--- src/rtl/seq_bit_serializer_if.sv ---
// Word handshake between an upstream producer and seq_bit_serializer.
//   data_in    : word to serialize (WIDTH bits)
//   data_valid : data_in is valid this cycle
//   data_ready : serializer holding register can accept a word
interface seq_bit_serializer_if #(
    parameter int unsigned WIDTH = 8
);
    logic [WIDTH-1:0] data_in;
    logic             data_valid;
    logic             data_ready;

    modport master (
        output data_in,
        output data_valid,
        input  data_ready
    );

    modport slave (
        input  data_in,
        input  data_valid,
        output data_ready
    );
endinterface

--- src/rtl/seq_bit_serializer.sv ---
// Parallel-to-serial source stage feeding SEQ_BLK.in. Accepts WIDTH-bit words over a
// valid/ready handshake into a one-word holding register and shifts them out one bit
// per clock, separated by GAP idle cycles.
//   clk        : rising-edge clock
//   rst        : synchronous active-high reset
//   bus        : word handshake (slave side): data_in, data_valid, data_ready
//   ser_out    : serial bit
//   ser_active : ser_out carries a data bit
//   ser_last   : last bit of the current word
module seq_bit_serializer #(
    parameter int unsigned WIDTH     = 8,
    parameter int unsigned GAP       = 2,
    parameter bit          MSB_FIRST = 1'b1
) (
    input  logic                  clk,
    input  logic                  rst,
    seq_bit_serializer_if.slave   bus,
    output logic                  ser_out,
    output logic                  ser_active,
    output logic                  ser_last
);

    localparam int unsigned CNT_W = $clog2(WIDTH);
    localparam int unsigned GAP_W = 4;
    localparam logic [CNT_W-1:0] BIT_LAST = CNT_W'(WIDTH - 1);
    // GAP==0 never enters S_GAP, so its terminal value is irrelevant there.
    localparam logic [GAP_W-1:0] GAP_LAST = (GAP == 0) ? '0 : GAP_W'(GAP - 1);

    typedef enum logic [1:0] {
        S_IDLE  = 2'd0,
        S_SHIFT = 2'd1,
        S_GAP   = 2'd2
    } state_t;

    state_t           state;
    state_t           state_nxt;
    logic [WIDTH-1:0] hold;
    logic [WIDTH-1:0] shifter;
    logic             hold_full;
    logic [CNT_W-1:0] bit_cnt;
    logic [GAP_W-1:0] gap_cnt;

    logic             load_c;
    logic             accept_c;
    logic             bit_end_c;
    logic             gap_end_c;

    assign accept_c  = bus.data_valid && !hold_full;
    assign bit_end_c = (state == S_SHIFT) && (bit_cnt == BIT_LAST);
    assign gap_end_c = (state == S_GAP) && (gap_cnt == GAP_LAST);

    // State register
    always_ff @(posedge clk) begin
        if (rst) begin
            state <= S_IDLE;
        end else begin
            state <= state_nxt;
        end
    end

    // Next-state and load decision
    always_comb begin
        state_nxt = state;
        load_c    = 1'b0;
        case (state)
            S_IDLE: begin
                if (hold_full) begin
                    load_c    = 1'b1;
                    state_nxt = S_SHIFT;
                end
            end
            S_SHIFT: begin
                if (bit_end_c) begin
                    if (GAP != 0) begin
                        state_nxt = S_GAP;
                    end else if (hold_full) begin
                        load_c    = 1'b1;
                        state_nxt = S_SHIFT;
                    end else begin
                        state_nxt = S_IDLE;
                    end
                end
            end
            S_GAP: begin
                if (gap_end_c) begin
                    if (hold_full) begin
                        load_c    = 1'b1;
                        state_nxt = S_SHIFT;
                    end else begin
                        state_nxt = S_IDLE;
                    end
                end
            end
            default: state_nxt = S_IDLE;
        endcase
    end

    // Holding register, shifter and counters
    always_ff @(posedge clk) begin
        if (rst) begin
            hold      <= '0;
            hold_full <= 1'b0;
            shifter   <= '0;
            bit_cnt   <= '0;
            gap_cnt   <= '0;
        end else begin
            // A load only happens with hold_full set, so it never coincides with an accept.
            if (load_c) begin
                shifter   <= hold;
                hold_full <= 1'b0;
            end else begin
                if (accept_c) begin
                    hold      <= bus.data_in;
                    hold_full <= 1'b1;
                end
                if (state == S_SHIFT) begin
                    shifter <= MSB_FIRST ? {shifter[WIDTH-2:0], 1'b0}
                                         : {1'b0, shifter[WIDTH-1:1]};
                end
            end

            if (load_c || bit_end_c) begin
                bit_cnt <= '0;
            end else if (state == S_SHIFT) begin
                bit_cnt <= bit_cnt + CNT_W'(1);
            end

            if ((state == S_GAP) && !gap_end_c) begin
                gap_cnt <= gap_cnt + GAP_W'(1);
            end else begin
                gap_cnt <= '0;
            end
        end
    end

    // Outputs decoded from registered state only
    always_comb begin
        bus.data_ready = !hold_full;
        ser_out        = 1'b0;
        ser_active     = 1'b0;
        ser_last       = 1'b0;
        if (state == S_SHIFT) begin
            ser_out    = MSB_FIRST ? shifter[WIDTH-1] : shifter[0];
            ser_active = 1'b1;
            ser_last   = (bit_cnt == BIT_LAST);
        end
    end

endmodule

--- src/flat_wrapper.sv ---
// flat-port wrapper written by rule: the top's interface ports become plain ports
module seq_bit_serializer_flat 
#(
    parameter int unsigned WIDTH     = 8,
    parameter int unsigned GAP       = 2,
    parameter bit          MSB_FIRST = 1'b1
)
  (clk, rst, ser_out, ser_active, ser_last, bus_data_in, bus_data_valid, bus_data_ready);
  seq_bit_serializer_if #(.WIDTH(WIDTH)) bus_i ();
  input  logic clk;
  input  logic rst;
  output logic ser_out;
  output logic ser_active;
  output logic ser_last;
  input wire logic [$bits(bus_i.data_in)-1:0] bus_data_in;
  input wire logic [$bits(bus_i.data_valid)-1:0] bus_data_valid;
  output wire logic [$bits(bus_i.data_ready)-1:0] bus_data_ready;
  assign bus_i.data_in = bus_data_in;
  assign bus_i.data_valid = bus_data_valid;
  assign bus_data_ready = bus_i.data_ready;
  seq_bit_serializer #(.WIDTH(WIDTH), .GAP(GAP), .MSB_FIRST(MSB_FIRST)) u_core (.clk(clk), .rst(rst), .bus(bus_i), .ser_out(ser_out), .ser_active(ser_active), .ser_last(ser_last));
endmodule
--- config.mk ---
export PLATFORM = ihp-sg13g2
export DESIGN_NAME = seq_bit_serializer_flat
export DESIGN_NICKNAME = d
export VERILOG_FILES = /design/src/rtl/seq_bit_serializer_if.sv /design/src/rtl/seq_bit_serializer.sv /design/src/flat_wrapper.sv
export SDC_FILE = /design/constraint.sdc
export NUM_CORES = 1
export LEC_CHECK = 0
export BUFFER_PORTS_ARGS = -buffer_cell sg13g2_buf_4
export CORE_AREA = 18 18 96 99
export DETAILED_ROUTE_END_ITERATION = 6
export DIE_AREA = 0 0 114 117
export HOLD_SLACK_MARGIN = 0.15
export SYNTH_ARGS = -nofsm -noshare
export SYNTH_HDL_FRONTEND = slang
export SYNTH_SLANG_ARGS = --single-unit
--- constraint.sdc ---
create_clock -name clk -period 1.63 [get_ports clk]
set_input_delay 0.4075 -clock clk [delete_from_list [all_inputs] [get_ports clk]]
set_output_delay 0.4075 -clock clk [all_outputs]
set_load 0.005 [all_outputs]
==> out/metrics.yaml <==
synth_xor_area_frac: 0.03744
start_kind: "register"
hold_end: "u_core.hold[6]"
power_w: 0.001249
syn_inst: 137
clock_power_share: 0.199
grt.total_usage: 0.03810
slowest_stage: "dfrbpq_1"
ys_seq_area_frac: 0.5476
drive_gt1_frac: 0.1196
crit_path_frequent_cell: "buf_1"
synth_top_area_frac: 0.5476
yosysUniqueCellTypes: 23
core-area_sq_mm: 0.006173
finish.net_count: 195
max_freq_mhz: 669.0
max_stage_delay_ns: 0.24
rsz0062_at_grt: "false"
synth.ff_latch_count: 26
first_pass_iters: 4
fp-row-count: 21
cts_tree: "built"
synthMuxAreaShare: 0.06396
hold_viol_final: 0
ff2ff_path_depth: 5
final_core_util: 0.4506
dr.first_iter.drc_count: 54
diodes: 0
ys_warn_count: 1
setup_viol: 0
grt_max_degree: 9
worst_slew_pin_slew_ns: 0.3179
tns_ns: 0
hp-class: "register to register"
relSlewSlack: 0.8732
cts.clk_slew.worst_paths_ns: 0.05
ant_nets: 0
ff2ff_setup_slack_ns: 0.35
timing.hold.worst.start: "u_core.hold[6]"
synth_simple_gate_area_frac: 0.2356
switchingPower_w: 0.0001903
r2r_start: "u_core.gap_cnt[0]"
hpwl_mm: 2.636
synth-compound-area-share: 0.07020
die_w_microns: 114
power.internal_w: 0.001058
yosysTopAreaCell: "dfrbpq_1"
cts_max_path_buffers: 2
route.vias.total: 941
postCtsHoldBufs: 0
r2r-end: "u_core.shifter[4]"
worstPathCellList: "nor2b_1 -> buf_1 -> buf_1 -> buf_4"
finalCritPeriodShare: 0.9170
clk_latency_ns: 0.20
area_growth_pct: 19.58
grt-ovfl-total: 0
drv_cap: 0
seqPwrFrac: 0.721
peakVddDrop_uv: 4196
crit_arrival_ns: 1.09
gp_congestion: 0.4721
start_util: 0.3768
ys.flop_type: "dfrbpq_1"
outcome: "complete, no violations"
antenna_found_initial: 0
drv_fanout: 0
io_buffers: 14
end_kind: "output port"
die-area_sq_mm: 0.01334
fin_skew_ns: 0.005439
power_density_mw_per_mm2: 449.0
wl_per_cell_microns: 18.18
post-cts-setup-buffers: 0
dieHeight_microns: 117
clock_sinks: 26
swShare: 0.1524
grt_pass1_vias: 936
slew_violations: 0
ios: 15
vias_per_cell: 5.114
grt_pass1_wl_mm: 5.515
min_period_ns: 1.495
crit_required_ns: 1.22
drc: 0
avgSynthCellArea_sq_um: 16.98
leakage_nw: 219.4
routed_wl_mm: 3.345
worstPathMaxFanout: 8
crit_type: "register to output port"
combPwrFrac: 0.080
netlist_area_sq_mm: 0.002326
clockRootBuffer: "buf_4"
tap_cells: 0
cts_resized: 0
htreeDepth: 2
cp-startpoint: "u_core.state[0]"
yosys-top-cells-area: "dfrbpq_1 55%, nand2_1 8.7%, a21oi_1 6.2%, mux2_1 4.7%, nor2b_1 4.3%"
synth_comb_area_leader: "simple AND/OR/NAND/NOR gates"
worstHoldPathCells: 2
cts_buffers: 5
per-layer routing:
layer | up-vias | routed length [microns] | global-route usage
Metal1 | 539 | - | -
Metal2 | 395 | 1952 | 0.09979
Metal3 | 7 | 1353 | 0.05668
Metal4 | 0 | 39 | 0
Metal5 | - | 0 | 0
cells in the mapped netlist (4+ instances only):
master and n:
inv_1 5, mux2_1 6, nor3_1 5, xor2_1 4, buf_1 4, nor2b_1 11
dfrbpq_1 26, nand2b_1 8, nand3_1 4, nand2_1 28, a21oi_1 16, nor2_1 4
layout make-up:
| cell class | instances | area [sq um] |
|---|---|---|
| flip-flops and latches | 26 | 1274 |
| repair buffers | 22 | 261.3 |
| multi-input cells | 98 | 947.1 |
| fillers | 385 | 3391 |
| tie cells | 26 | 188.7 |
| clock buffers | 5 | 72.58 |
| clock inverters | 2 | 10.89 |
| inverters | 5 | 27.22 |
cell families after synthesis:
| kind of cell | count (synthesis) |
|---|---|
| other | 1 |
| muxes | 8 |
| buffers and inverters | 12 |
| AOI/OAI and AO/OA | 18 |
| and+or+nand+nor | 66 |
| xor gates and xnor gates | 6 |
| DFF | 26 |
registers in the layout (all words and copies together) (netlist names):
signal,cells
u_core.bit_cnt,3
u_core.gap_cnt,4
u_core.hold,8
u_core.hold_full,1
u_core.shifter,8
u_core.state,2
stage by stage:
step                instances  hold slack (ns)  area, sq um  setup WS, ns
floorplan                 162           0.2755         2508        0.5447
global placement          177           0.2835         2698        0.3781
detailed placement        177           0.2909         2698        0.3569
CTS                       184           0.3044         2781        0.1315
global route              184           0.3252         2781       0.04014
finish                    184           0.2999         2781        0.1353
power by group through the flow:
| stage | logic [W] | clock network, W | registers (W) |
|---|---|---|---|
| 5_1_grt | 0.000112 | 0.000281 | 0.000900 |
| 3_3_place_gp | 0.0000967 | 0 | 0.000911 |
| 2_1_floorplan | 0.0000729 | 0 | 0.000909 |
| 4_1_cts | 0.000100 | 0.000259 | 0.000900 |
| 3_5_place_dp | 0.0000998 | 0 | 0.000912 |
| 6_report | 0.0000996 | 0.000249 | 0.000900 |
worst max path at each step:
stage | slack, ns | endpoint | cells after the start
after floorplan | 0.54 | ser_last | 4
after global placement | 0.38 | ser_active | 4
after detailed placement | 0.36 | ser_active | 4
after CTS | 0.13 | ser_active | 4
after global routing | 0.04 | ser_active | 4
final | 0.14 | ser_active | 4
layout by cell type (no fill, tap or decap), drive strengths merged:
| master | synthesis | routed |
|---|---|---|
| nand2 | 28 | 28 |
| buf | 7 | 27 |
| dfrbpq | 26 | 26 |
| tiehi | 1 | 26 |
| a21oi | 16 | 16 |
| nor2b | 11 | 11 |
| nand2b | 8 | 8 |
| mux2 | 8 | 8 |
| inv | 5 | 7 |
| nor3 | 5 | 5 |
| nand3 | 4 | 4 |
| xor2 | 4 | 4 |
| nor2 | 4 | 4 |
| o21ai | 2 | 2 |
| xnor2 | 2 | 2 |
| nor4 | 2 | 2 |
| and2 | 2 | 2 |
| nand4 | 1 | 1 |
| or2 | 1 | 1 |
worst max-delay path: cells and delay by family (launching register included):
| family | cells | cell delay, ns |
|---|---|---|
| flip-flops | 1 | 0.24 |
| buffers and inverters | 3 | 0.49 |
| AND/OR/NAND/NOR | 1 | 0.16 |
No activity file was read; power rests on OpenSTA's default activity.
